===== src/rtl/imem_dump.sv =====
// imem_dump: reads a BSRAM address range back and streams it out with a running 16-bit checksum.
// Latency: the first word is valid 1+RD_LAT edges after start; then one word per cycle with out_ready held high.
// Backpressure: out_ready stalls the stream, and reads are only issued while the 2-entry FIFO has a free slot.

module imem_dump_fifo #(
    parameter int W = 17
) (
    input  logic         clk,
    input  logic         rst_n,
    input  logic         push_vld,
    input  logic [W-1:0] push_dat,
    input  logic         pop_rdy,
    output logic         head_vld,
    output logic [W-1:0] head_dat,
    output logic [1:0]   count
);
    logic         tail_vld;
    logic [W-1:0] tail_dat;
    logic         pop;

    assign pop   = head_vld && pop_rdy;
    assign count = {1'b0, head_vld} + {1'b0, tail_vld};

    // The head is held in a register so the stream outputs come straight from flops.
    always_ff @(posedge clk or negedge rst_n) begin
        if (!rst_n) begin
            head_vld <= 1'b0;
            head_dat <= '0;
            tail_vld <= 1'b0;
            tail_dat <= '0;
        end else if (pop) begin
            if (tail_vld) begin
                head_dat <= tail_dat;
                tail_vld <= push_vld;
                if (push_vld) tail_dat <= push_dat;
            end else begin
                head_vld <= push_vld;
                if (push_vld) head_dat <= push_dat;
            end
        end else if (push_vld) begin
            if (!head_vld) begin
                head_vld <= 1'b1;
                head_dat <= push_dat;
            end else begin
                tail_vld <= 1'b1;
                tail_dat <= push_dat;
            end
        end
    end
endmodule

module imem_dump #(
    parameter int AW     = 11,
    parameter int DW     = 16,
    parameter int RD_LAT = 1
) (
    input  logic          clk,
    input  logic          rst_n,
    input  logic          start,
    input  logic [AW-1:0] base,
    input  logic [AW:0]   len,
    output logic          mem_sel,
    output logic          mem_ce,
    output logic [AW-1:0] mem_ad,
    input  logic [DW-1:0] mem_dout,
    output logic          out_valid,
    input  logic          out_ready,
    output logic [DW-1:0] out_data,
    output logic          out_last,
    output logic          busy,
    output logic          done,
    output logic [15:0]   checksum
);
    typedef enum logic [1:0] {IDLE, RUN, DONE} state_t;

    state_t              state_q, state_d;
    logic [AW-1:0]       addr_q;
    logic [AW:0]         left_q;
    logic                sel_q;
    logic [RD_LAT-1:0]   pipe_vld_q;
    logic [RD_LAT-1:0]   pipe_last_q;
    logic [15:0]         sum_q;
    logic [1:0]          fifo_cnt;
    logic                head_vld;
    logic [DW:0]         head_dat;
    logic                pop;
    logic                cap;
    logic                cap_last;
    logic                issue;
    logic                start_go;
    logic [2:0]          occ;

    assign start_go = (state_q == IDLE) && start;
    assign pop      = head_vld && out_ready;
    assign cap      = pipe_vld_q[RD_LAT-1];
    assign cap_last = cap && pipe_last_q[RD_LAT-1];

    // Words already committed: sitting in the FIFO or sampled by the BSRAM but not yet captured.
    always_comb begin
        occ = {1'b0, fifo_cnt};
        for (int i = 0; i < RD_LAT; i++) begin
            occ = occ + {2'b00, pipe_vld_q[i]};
        end
    end

    always_ff @(posedge clk or negedge rst_n) begin
        if (!rst_n) state_q <= IDLE;
        else        state_q <= state_d;
    end

    // A word popped on this edge frees its slot, which is what sustains one word per cycle.
    always_comb begin
        state_d = state_q;
        issue   = 1'b0;
        case (state_q)
            IDLE: begin
                if (start) state_d = (len == '0) ? DONE : RUN;
            end
            RUN: begin
                issue = (left_q != '0) && ((occ < 3'd2) || ((occ == 3'd2) && pop));
                if (pop && head_dat[DW]) state_d = DONE;
            end
            DONE: begin
                state_d = IDLE;
            end
            default: begin
                state_d = IDLE;
            end
        endcase
    end

    always_ff @(posedge clk or negedge rst_n) begin
        if (!rst_n) begin
            addr_q <= '0;
            left_q <= '0;
            sel_q  <= 1'b0;
        end else if (start_go && (len != '0)) begin
            addr_q <= base;
            left_q <= len;
            sel_q  <= 1'b1;
        end else begin
            if (issue) begin
                addr_q <= addr_q + 1'b1;
                left_q <= left_q - 1'b1;
            end
            if (cap_last) sel_q <= 1'b0;
        end
    end

    // Read-latency shadow: tracks which BSRAM outputs are due for capture and which one is last.
    always_ff @(posedge clk or negedge rst_n) begin
        if (!rst_n) begin
            pipe_vld_q  <= '0;
            pipe_last_q <= '0;
        end else begin
            pipe_vld_q[0]  <= issue;
            pipe_last_q[0] <= issue && (left_q == {{AW{1'b0}}, 1'b1});
            for (int i = 1; i < RD_LAT; i++) begin
                pipe_vld_q[i]  <= pipe_vld_q[i-1];
                pipe_last_q[i] <= pipe_last_q[i-1];
            end
        end
    end

    always_ff @(posedge clk or negedge rst_n) begin
        if (!rst_n)        sum_q <= '0;
        else if (start_go) sum_q <= '0;
        else if (pop)      sum_q <= sum_q + 16'(head_dat[DW-1:0]);
    end

    imem_dump_fifo #(.W(DW + 1)) u_fifo (
        .clk      (clk),
        .rst_n    (rst_n),
        .push_vld (cap),
        .push_dat ({pipe_last_q[RD_LAT-1], mem_dout}),
        .pop_rdy  (out_ready),
        .head_vld (head_vld),
        .head_dat (head_dat),
        .count    (fifo_cnt)
    );

    assign mem_sel   = sel_q;
    assign mem_ce    = issue;
    assign mem_ad    = addr_q;
    assign out_valid = head_vld;
    assign out_data  = head_dat[DW-1:0];
    assign out_last  = head_vld && head_dat[DW];
    assign busy      = (state_q == RUN);
    assign done      = (state_q == DONE);
    assign checksum  = sum_q;
endmodule


===== config.mk =====
export PLATFORM = asap7
export DESIGN_NAME = imem_dump
export DESIGN_NICKNAME = d
export VERILOG_FILES = /design/src/rtl/imem_dump.sv
export SDC_FILE = /design/constraint.sdc
export NUM_CORES = 1
export LEC_CHECK = 0
export ABC_AREA = 1
export BUFFER_PORTS_ARGS = -buffer_cell BUFx2_ASAP7_75t_R
export CAP_MARGIN = 20
export CORE_MARGIN = 1
export CORE_UTILIZATION = 64
export CORNER = TC
export CTS_BUF_LIST = BUFx4_ASAP7_75t_R BUFx8_ASAP7_75t_R
export CTS_CLUSTER_SIZE = 14
export DETAILED_ROUTE_END_ITERATION = 12
export HOLD_SLACK_MARGIN = 6.0
export PLACE_DENSITY_LB_ADDON = 0.25
export SYNTH_ARGS = -nofsm -noshare
export SYNTH_HDL_FRONTEND = slang
export SYNTH_SLANG_ARGS = --single-unit

===== constraint.sdc =====
# times in ps, capacitances in fF
create_clock -name clk -period 420 [get_ports clk]
set_input_delay 63 -clock clk [delete_from_list [all_inputs] [get_ports clk]]
set_output_delay 63 -clock clk [all_outputs]
set_load 0.5 [all_outputs]

; Yosys cells after proc, flatten, opt, wreduce, memory -nomap -nowiden
; Cells that the tools add are included.
[totals]
reg_bits = 80
[classes]
n_addsub = 5
order_cmp = 1
eq_ne = 10
mux = 29
reduce_logical = 25
[op_table]
columns = cell, count
row1 = two-way mux 17 bit, 9
row2 = two-way mux 16 bit, 2
row3 = two-way mux 12 bit, 2
row4 = nonzero test 12 bit, 2
row5 = two-way mux 11 bit, 2
row6 = adder 16 bit, 1
row7 = "equality test 12 x 1 -> 1 bit, second input constant", 1
row8 = logical NOT 12 bit, 1
row9 = nonzero test 2 bit, 6
row10 = "subtractor 12 x 1 -> 12 bit, second input constant", 1
row11 = "adder 11 x 1 -> 11 bit, second input constant", 1
row12 = two-way mux 1 bit, 10
row13 = logical AND 1 bit, 9
row14 = "!= test 2 bit, second input constant", 4
row15 = two-way mux 2 bit, 3
row16 = AND reduction 2 bit, 3
row17 = "!= test 2 x 1 -> 1 bit, second input constant", 2
row18 = case mux 2 bit (2 select lines), 1
row19 = AND reduction 4 bit, 1
row20 = adder 2 x 1 -> 3 bit, 1
row21 = "equality test 3 x 2 -> 1 bit, second input constant", 1
row22 = "< comparator 3 x 2 -> 1 bit, second input constant", 1
row23 = AND reduction 3 bit, 1
row24 = adder 1 x 1 -> 2 bit, 1
row25 = 4 further kinds, 4

; Longest topological paths before layout
; Gate-level depths: netlist of run 1.
[logic_depth]
ltp_word = 9
mapped_depth = 11

; By module
; From an unflattened synthesis of run 1, not the netlist that was laid out.
[hier_totals]
cells_unflattened = 709
hier_area_um2 = 91.752
[modules_own_cells]
columns = mod, n_inst, cells_per_inst, area_each_um2
row1 = imem_dump, 1, 469, 56.862
row2 = imem_dump_fifo, 1, 240, 34.890

; Worst setup path after synthesis of run 1
; OpenSTA, ideal clock, no wires.
[synth_timing]
kind = register to register
from = register left_q[0]
to = register left_q[5]
setup_ps = 18.8
arrival_time_ps = 277.2
setup_slack_ps = 124.0
path_stages_with_launch = 10
period_less_slack_ps = 296.0
cell_sequence = DFFASRHQNx1 NAND2x2 NOR2x2 NAND3x2 NOR2x1 NAND2x1 AOI21x1 BUFx4f NAND2x1 OA21x2
[synth_via]
elab_chain_cells = 4
[synth_rtl]
columns = item, line
row1 = "start, declared", 78  ; logic [AW:0] left_q;
row2 = "start signal, assigned", 139  ; left_q <= len;
row3 = "start signal, assigned", 144  ; left_q <= left_q - 1'b1;
row4 = "parallel branches: the longest is 4 deep, another holds subtractor 12 x 1 -> 12 bit", --
; Parallel ways; which one is timed is not known. The select of a mux whose other input is x is not followed.
; A chain may end at the register's enable or synchronous reset.

; Worst setup path in the final report of run 1
[layout_timing]
from = register left_q[0]
to = output mem_ce
[layout_via]
elab_chain_cells = 3
[layout_rtl]
columns = item, line
row1 = nonzero test 12 bit, 120  ; issue = (left_q != '0) && ((occ < 3'd2) || ((occ == 3'd2) && pop));
row2 = logical AND 1 bit, 120
row3 = two-way mux 1 bit, 115  ; case (state_q)
row4 = "end, declared", 63  ; output logic mem_ce,
; No other way between the ends.

==> qor.yml, run 1 <==
run_status:
  status: "finished clean"
synth:
  syn_avg_cell_area_um2: 0.130
  synth-compound-area-share_pct: 24.4
  synthDistinctLibCells: 32
  synth_area_um2: 82.4
  synthSimpleGateAreaFrac_pct: 24.7
  synth_adder_area_share_pct: 0.248
  synth_xor_area_share_pct: 5.84
  yosysWarnings: 1
  syn_inst: 632
  synth-seq-cells: 80
  seq_area_frac_synth_pct: 36.8
  synth_comb_area_leader: "simple AND/OR/NAND/NOR gates"
timing:
  finalCritPeriodShare_pct: 92.4
  timing.fmax_mhz: 2580
  finalSetupTns_ps: 0
  slew_violations: 0
  maxSlewHeadroom_pct: 48.9
  finalSetupViolCount: 0
  finalClockSkew_ps: 4.50
  worst_slew_pin_slew_ps: 164
  setup_ws_ps: 31.7
  rsz0062_at_grt: "no"
  hold_viol: 0
  fin_crit_ps: 388
clock_tree:
  hold_buffers: 0
  cts_tree: "done"
  ctsResizeCount: 0
  numCtsBuffers: 9
  cts_buffer_depth: 2
  insertion_delay_ps: 66
  htree_levels: 3
  cts.sinks: 80
  root_buffer: "BUFx4"
  clk_pin_slew_ps: 28
  postCtsSetupRepairBufs: 0
power_and_ir_drop:
  total_power_mw: 1.52
  peakVddDrop_uv: 9790
  leakagePower_nw: 61.2
  seq_power_share_pct: 31.7
  p_clk_share_pct: 9.2
  cell_internal_pwr_mw: 0.803
  p_per_area_mw_per_mm2: 16000
  p_switching_mw: 0.718
  swShare_pct: 47.2
  p_comb_share_pct: 59.1
place:
  dp_hpwl_um: 1240
  dp_slack_ps: 95.7
  gp_congestion: 0.596
  port_buffers: 91
floorplanning:
  initial_core_util_pct: 66.0
  die_h_um: 13.3
  rows: 41
  pin_count: 92
  die_area_um2: 178
  fp.dieW_um: 13.3
  core-area_um2: 125
worst_setup_path:
  r2r_setup_slack_ps: 91
  rr_startpoint: "left_q[0]"
  cpPeakStageDelay_ps: 82
  cp.required_ps: 357
  critPathLaunchType: "flop"
  cp_slowest_cell: "DFFASRHQNx1"
  crit_chain: "NAND2x2, NOR2x2, AND2x2, NAND3x1, OAI21x1, INVx1, BUFx2"
  r2r_cells: 9
  crit_arrival_ps: 325
  reg2reg_to: "mem_ad[0]"
  path_max_fanout: 4
  crit_path_end_kind: "output port"
  critPathKind: "flop to output port"
routing:
  vias_per_cell: 6.74
  dr_wl_m3_um: 785
  m4WireLength_um: 189
  routedWlPerCell_um: 1.82
  drc: 0
  firstDrtPassIters: 4
  wl_m2_um: 543
  detail-route-antenna-nets: 0
  dr.first_iter.drc_count: 134
  dr_total_vias: 5893
  routed_wl_um: 1590
layout:
  nNetsFinal: 831
  regArea_um2: 30.3
  diodes: 0
  drive_gt1_share_pct: 23.7
  fill_cells: 661
  syn2layout_area_growth_pct: 15.2
  utilization_pct: 76.0
  multiInputGateArea_um2: 45.5
grt:
  grt.total_usage_pct: 11.3
  grt_max_degree: 81
  grt_pass1_vias: 5589
  grt_pass1_wl_um: 2620
  gr-total-overflow: 0
hold_path:
  min_from: "mem_dout[7]"
  holdPathStages: 2
  min_to: "u_fifo.tail_dat[7]"
  hold_class: "input pin to flop"
flow_run:
  drv_cap: 0
-- stage by stage --
step / std cells / area [um2] / hold slack (ps)
detailed placement: 857 / 92.9 / 60.9
finish: 874 / 95.0 / 15.8
CTS: 873 / 94.5 / 15.3
global placement: 857 / 92.9 / 59.8
floorplan: 711 / 85.9 / 41.8
global route: 874 / 95.0 / 12.5
-- layer usage --
layer	GRT usage, %	vias to the layer above	share of wire [%]
M7	0	-	0
M6	0	0	0
M5	3.94	0	4.4
M4	2.93	81	12
M3	22.6	420	49
M2	26.2	3154	34
M1	-	2238	-
-- final cells by class --
cell class                      instances  area share (%)
Clock inverter                          6           0.553
Inverter                               86            4.04
Tap cell                               82            2.52
Tie cell                               80            3.68
Clock buffer                           10            1.15
Sequential cell                        80            31.9
Timing Repair Buffer                  100            8.25
Multi-Input combinational cell        430            47.9
-- sequential cells by signal, indices dropped and copies added, names as in the netlist --
register,count
left_q,12
pipe_last_q,1
u_fifo.head_vld,1
mem_sel,1
mem_ad,11
checksum,16
state_q,2
u_fifo.tail_vld,1
u_fifo.tail_dat,17
cap,1
u_fifo.head_dat,17
-- worst max-delay path by stage --
stage | startpoint | endpoint | slack, ps | depth (start not counted)
final | left_q[0] | mem_ce | 32 | 7
after global routing | left_q[0] | mem_ce | 20 | 7
after CTS | left_q[0] | mem_ce | 33 | 7
after detailed placement | left_q[0] | left_q[4] | 96 | 9
after global placement | state_q[1] | mem_ad[1] | 106 | 7
after floorplan | left_q[0] | left_q[5] | 124 | 9
-- critical path, delay by kind of cell, from the launching register on --
family          cells  cell delay [ps]
flops               1               82
simple gates        4              102
buf+inv             2               47
compound gates      1               26
-- synthesized netlist by cell type --
cell type / instances / area, um2
XOR2x2: 29 / 4.65
AND2x2: 13 / 1.14
OA211x2: 3 / 0.350
BUFx4f: 2 / 0.233
OA21x2: 15 / 1.53
NOR2x2: 1 / 0.146
BUFx3: 3 / 0.262
NAND2x1: 87 / 7.61
AOI21x1: 18 / 2.10
INVx2: 5 / 0.292
OAI22x1: 5 / 0.729
NAND3x1: 4 / 0.642
BUFx6f: 1 / 0.146
AO22x1: 1 / 0.131
TIEHIx1: 1 / 0.0437
FAx1: 1 / 0.204
AOI211x1: 16 / 2.80
AO21x1: 49 / 4.29
XNOR2x2: 1 / 0.160
AO32x1: 2 / 0.233
NAND3x2: 1 / 0.292
OAI21x1: 68 / 7.93
AND3x1: 5 / 0.437
OR3x1: 7 / 0.612
AND4x1: 4 / 0.408
OR4x1: 1 / 0.102
DFFASRHQNx1: 80 / 30.3
NAND2x2: 4 / 0.583
NOR2x1: 94 / 8.22
NOR3x1: 1 / 0.160
BUFx2: 29 / 2.11
INVx1: 81 / 3.54
-- power groups by stage --
| stage | registers, mW | logic, mW | clock network, mW |
|---|---|---|---|
| after floorplan | 0.471 | 0.780 | 0 |
| after global placement | 0.484 | 0.879 | 0 |
| after detailed placement | 0.488 | 0.896 | 0 |
| after CTS | 0.482 | 0.899 | 0.141 |
| after global routing | 0.490 | 0.947 | 0.149 |
| final | 0.482 | 0.899 | 0.140 |
-- cell usage in the layout, fill, tap and decap left out, types with 2 or more instances in the layout --
cell type    netlist  layout
BUFx4              0       9
AO32x1             2       2
OA211x2            3       3
AND3x1             5       5
INVx2              5       5
OA21x2            15      15
XOR2x2            29      29
BUFx2             29      91
DFFASRHQNx1       80      80
AO21x1            49      49
NAND2x2            4       4
NAND2x1           87      87
AOI211x1          16      16
INVx5              0       2
OAI21x1           68      68
NOR2x1            94      94
INVx3              0       2
OR3x1              7       7
INVx4              0       2
AND4x1             4       4
TIEHIx1            1      80
NAND3x1            4       4
BUFx3              3       7
INVx1             81      81
OAI22x1            5       5
AOI21x1           18      18
AND2x2            13      13
-- cells by family after synthesis --
group | after synthesis
and+or+nand+nor | 222
AOI/OAI and AO/OA | 177
buffers and inverters | 121
DFF | 80
xor gates and xnor gates | 30
adders and majority gates | 1
other | 1
No activity file was read; power rests on OpenSTA's default activity.
==> run 2: changes to the inputs <==
- PLACE_DENSITY: default -> 0.95
- PLACE_DENSITY_LB_ADDON: 0.25 -> default
==> qor.yml, run 2 (synthesized netlist as in run 1, its figures left out) <==
power_and_ir_drop:
  p_comb_share_pct: 59.6  # +0.5 points
  swShare_pct: 47.5  # +0.30 points
  cell_internal_pwr_mw: 0.793  # -1.3%
  seq_power_share_pct: 32.0  # +0.3 points
  p_clk_share_pct: 8.4  # -0.8 points
  p_switching_mw: 0.718  # about the same
  leakagePower_nw: 60.2  # -1.6%
  p_per_area_mw_per_mm2: 16000  # about the same
  peakVddDrop_uv: 8120  # -17%
floorplanning:
  pin_count: 92  # unchanged
  die_area_um2: 178  # unchanged
  initial_core_util_pct: 66.0  # unchanged
  die_h_um: 13.3  # unchanged
  core-area_um2: 125  # unchanged
  rows: 41  # unchanged
  fp.dieW_um: 13.3  # unchanged
layout:
  diodes: 0  # unchanged
  nNetsFinal: 831  # unchanged
  fill_cells: 539  # -18%
  multiInputGateArea_um2: 45.5  # unchanged
  final_cell_mix: "94 x NOR2x1, 91 x BUFx2, 87 x NAND2x1"
  drive_gt1_share_pct: 23.6  # -0.096 points
  final_common_cell: "NOR2x1"
  postLayoutCellArea_um2: 94.3  # -0.64%
  regArea_um2: 30.3  # unchanged
  syn2layout_area_growth_pct: 14.5
  instances_no_fill: 873  # -0.11%
worst_setup_path:
  startpoint: "left_q[0]"
  cpPeakStageDelay_ps: 84  # about the same
  cp_slowest_cell: "DFFASRHQNx1"
  critPathKind: "flop to output port"
  cp.required_ps: 357  # about the same
  path_max_fanout: 4  # unchanged
  rr_startpoint: "left_q[0]"
  crit_path_end_kind: "output port"
  crit_arrival_ps: 332  # +7 ps
  crit_chain: "NAND2x2, NOR2x2, AND2x2, NAND3x1, OAI21x1, INVx1, BUFx2"
  critPathLaunchType: "flop"
place:
  dp_hpwl_um: 1280  # +3.6%
  gp_congestion: 0.563  # -5.6%
  placed_area_um2: 93.0  # about the same
  port_buffers: 91  # unchanged
  dp.cells: 858  # +0.12%
timing:
  finalClockSkew_ps: 4.10  # -0.395 ps
  timing.fmax_mhz: 2530  # -1.7%
  finalCritPeriodShare_pct: 94.1  # +1.6 points
  rsz0062_at_grt: "no"
  maxSlewHeadroom_pct: 39.7  # -9.2 points
  hold_viol: 0  # unchanged
  finalSetupViolCount: 0  # unchanged
  slew_violations: 0  # unchanged
  worst_slew_pin_slew_ps: 193  # +29.5 ps
  finalSetupTns_ps: 0  # unchanged
  fin_crit_ps: 395  # +6.82 ps
clock_tree:
  root_buffer: "BUFx4"
  postCtsSetupRepairBufs: 0  # unchanged
  insertion_delay_ps: 65  # about the same
  cts_buffer_depth: 2  # unchanged
  cts_tree: "done"
  cts.sinks: 80  # unchanged
  htree_levels: 3  # unchanged
  numCtsBuffers: 9  # unchanged
  hold_buffers: 0  # unchanged
  ctsResizeCount: 0  # unchanged
  clk_pin_slew_ps: 25  # -2 ps
grt:
  gr-total-overflow: 0  # unchanged
  grt_pass1_vias: 5731  # +2.5%
  grt.total_usage_pct: 11.4  # +0.14 points
  grt_pass1_wl_um: 2670  # +1.9%
  grt_max_degree: 42  # -48%
flow_run:
  drv_cap: 0  # unchanged
routing:
  routedWlPerCell_um: 1.87  # +3.0%
  vias_per_cell: 6.78  # +0.61%
  detail-route-antenna-nets: 0  # unchanged
  firstDrtPassIters: 3  # -1
  dr.first_iter.drc_count: 114  # -15%
  drc: 0  # unchanged
  dr_total_vias: 5922  # +0.49%
  routed_wl_um: 1640  # +2.9%
hold_path:
  hold_class: "input pin to flop"
  min_from: "base[1]"
run_status:
  status: "finished clean"
-- run 2: changes by cell type in the layout (fill, tap and decap cells not counted) --
cell	delta
BUFx24	-1
BUFx3	+1
BUFx8	-1
INVx2	+2
INVx3	+1
INVx4	-2
INVx5	-1
-- run 2: path summary, 6_finish.rpt --
path | endpoint | slack (ps) | depth (start not counted)
max | mem_ce | 25 | 7
min | mem_ad[1] | 18 | 3
max reg2reg | left_q[5] | 70 | 9
min reg2reg | left_q[6] | 59 | 1
max in group asynchronous | u_fifo.tail_vld | 281 | 2
min in group asynchronous | u_fifo.tail_dat[12] | 25 | 1
-- run 2: area by class of cell --
class | instances | area share (%)
inverter | 86 | 4.06
clock inverter | 6 | 0.464
tie | 80 | 3.71
tap | 82 | 2.53
sequential | 80 | 32.1
timing repair buffer | 100 | 7.93
clock buffer | 9 | 0.974
multi-input combinational | 430 | 48.2
-- run 2: power groups by stage --
stage               registers [mW]  clock network (mW)  logic [mW]
finish                       0.483               0.127       0.901
global route                 0.491               0.134       0.945
CTS                          0.482               0.126       0.901
detailed placement           0.487                   0       0.897
global placement             0.483                   0       0.879
floorplan                    0.471                   0       0.780
-- run 2: stage by stage --
step / hold WS [ps] / utilization, % / power, mW / setup WS [ps]
after floorplan: 41.8 / - / 1.25 / 124
after global placement: 60.8 / 74.4 / 1.36 / 89.7
after detailed placement: 60.1 / 74.4 / 1.38 / 80.6
after CTS: 17.1 / 75.5 / 1.51 / 28.0
after global routing: 15.4 / 75.5 / 1.57 / 17.2
final: 18.2 / 75.5 / 1.51 / 24.9
-- run 2: worst max-delay path, delay by kind of cell, from the launching register on --
kind	cells	cell delay, ps
compound gates	1	28
buf+inv	2	51
flops	1	84
simple gates	4	104
-- run 2: metal layers --
metal | track usage (%) | routed length, um | vias to the layer above
M2 | 25.3 | 529 | 3195
M4 | 2.86 | 193 | 69
M6 | 0 | 0 | 0
M1 | - | - | 2237
M3 | 23.9 | 838 | 419
M7 | 0 | 0 | -
M5 | 4.06 | 73 | 2
==> run 3: changes to the inputs <==
- CELL_PAD_IN_SITES_DETAIL_PLACEMENT: default -> 1
- CELL_PAD_IN_SITES_GLOBAL_PLACEMENT: default -> 2
- CORE_UTILIZATION: 64 -> 42
==> qor.yml, run 3 (synthesized netlist as in run 1, its figures left out) <==
run_status:
  status: "finished clean"
layout:
  final_cell_mix: "94 x NOR2x1, 91 x BUFx2, 87 x NAND2x1"
  drive_gt1_share_pct: 23.8  # +0.19 points
  utilization_pct: 49.6  # -26 points
  final_common_cell: "NOR2x1"
  postLayoutCellArea_um2: 95.2  # +0.93%
  diodes: 0  # unchanged
  nNetsFinal: 832  # +0.12%
  syn2layout_area_growth_pct: 15.5
timing:
  timing.fmax_mhz: 2510  # -0.99%
  finalSetupTns_ps: 0  # unchanged
  rsz0062_at_grt: "no"
  finalCritPeriodShare_pct: 95.0  # +0.95 points
  fin_crit_ps: 399  # +3.97 ps
  finalSetupViolCount: 0  # unchanged
  maxSlewHeadroom_pct: 39.5  # -0.12 points
  finalClockSkew_ps: 5.62  # +1.52 ps
  worst_slew_pin_slew_ps: 193  # +0.373 ps
  hold_viol: 0  # unchanged
  slew_violations: 0  # unchanged
grt:
  grt.total_usage_pct: 8.50  # -2.9 points
  grt_pass1_wl_um: 2860  # +7.0%
  grt_pass1_vias: 5820  # +1.6%
  gr-total-overflow: 0  # unchanged
  grt_max_degree: 81  # +93%
power_and_ir_drop:
  p_per_area_mw_per_mm2: 16000  # -0.33%
  peakVddDrop_uv: 4310  # -47%
  total_power_mw: 1.52  # +0.59%
  leakagePower_nw: 60.7  # +0.76%
floorplanning:
  core-area_um2: 192  # +54%
  fp.dieW_um: 16.0  # +20%
  die_h_um: 16.0  # +20%
  rows: 51  # +24%
  initial_core_util_pct: 43.0  # -23 points
  die_area_um2: 256  # +44%
  pin_count: 92  # unchanged
place:
  gp_congestion: 0.556  # -1.2%
  dp_hpwl_um: 1390  # +8.1%
  port_buffers: 91  # unchanged
  placed_area_um2: 93.8  # +0.85%
worst_setup_path:
  critPathKind: "flop to output port"
  path_max_fanout: 4  # unchanged
  crit_arrival_ps: 336  # +4 ps
  cp.required_ps: 357  # about the same
  critPathLaunchType: "flop"
  crit_path_end_kind: "output port"
routing:
  drc: 0  # unchanged
  dr_total_vias: 5816  # -1.8%
  routed_wl_um: 1750  # +7.3%
  vias_per_cell: 6.50  # -4.2%
  dr.first_iter.drc_count: 67  # -41%
  firstDrtPassIters: 4  # +1
  detail-route-antenna-nets: 0  # unchanged
  routedWlPerCell_um: 1.96  # +4.6%
clock_tree:
  hold_buffers: 0  # unchanged
  postCtsSetupRepairBufs: 0  # unchanged
  root_buffer: "BUFx4"
  clk_pin_slew_ps: 26  # about the same
  htree_levels: 3  # unchanged
  insertion_delay_ps: 67  # +2 ps
  ctsResizeCount: 0  # unchanged
  cts.sinks: 80  # unchanged
  numCtsBuffers: 9  # unchanged
  cts_tree: "done"
  cts_buffer_depth: 2  # unchanged
hold_path:
  hold_class: "input pin to asynchronous set/reset pin"
flow_run:
  drv_cap: 0  # unchanged
## run 3: final timing paths
check / startpoint / to / slack (ps) / cells past startpoint
worst max-delay path: left_q[0] / mem_ce / 21 / 7
worst min-delay path: rst_n / checksum[13] / 8 / 2
worst max register to register: left_q[0] / left_q[4] / 91 / 9
worst min register to register: left_q[6] / left_q[6] / 60 / 1
max in group asynchronous: rst_n / u_fifo.head_vld / 344 / 2
min in group clk: mem_dout[4] / u_fifo.tail_dat[4] / 18 / 2
## run 3: per-layer routing
metal / wire [um] / vias up / GRT usage [%]
M2: 676 / 3256 / 18.9
M1: - / 2240 / -
M5: 57 / 0 / 2.64
M7: 0 / - / 0
M6: 0 / 0 / 0
M4: 127 / 61 / 2.19
M3: 893 / 259 / 17.6
## run 3: area by class of cell
| type | count | area, um2 |
|---|---|---|
| multi-input cells | 430 | 45.5 |
| inverters | 86 | 3.83 |
| repair buffers | 101 | 7.68 |
| tie cells | 80 | 3.50 |
| fillers | 1367 | 96.6 |
| well taps | 102 | 2.97 |
| flip-flops and latches | 80 | 30.3 |
| clock inverters | 6 | 0.423 |
| clock buffers | 10 | 1.02 |
## run 3: report_power, final
group / leakage (nW) / internal [mW] / switching (mW) / total, mW
sequential: 13.5 / 0.360 / 0.121 / 0.481
clock: 1.63 / 0.0478 / 0.0825 / 0.130
combinational: 45.5 / 0.393 / 0.516 / 0.909
total: 60.7 / 0.802 / 0.719 / 1.52
## run 3: metrics by stage
step | instances | hold slack (ps) | setup WS [ps]
final | 895 | 8.13 | 20.9
after global routing | 895 | 10.6 | 7.86
after CTS | 895 | 14.7 | 18.0
after detailed placement | 879 | 61.1 | 93.1
after global placement | 879 | 59.0 | 97.2
after floorplan | 711 | 41.8 | 124
## run 3: critical path: stages (launching register included)
cell and delay [ps]:
DFFASRHQNx1 85, NAND2x2 32, NOR2x2 24, AND2x2 32
NAND3x1 16, OAI21x1 28, INVx1 27, BUFx2 24
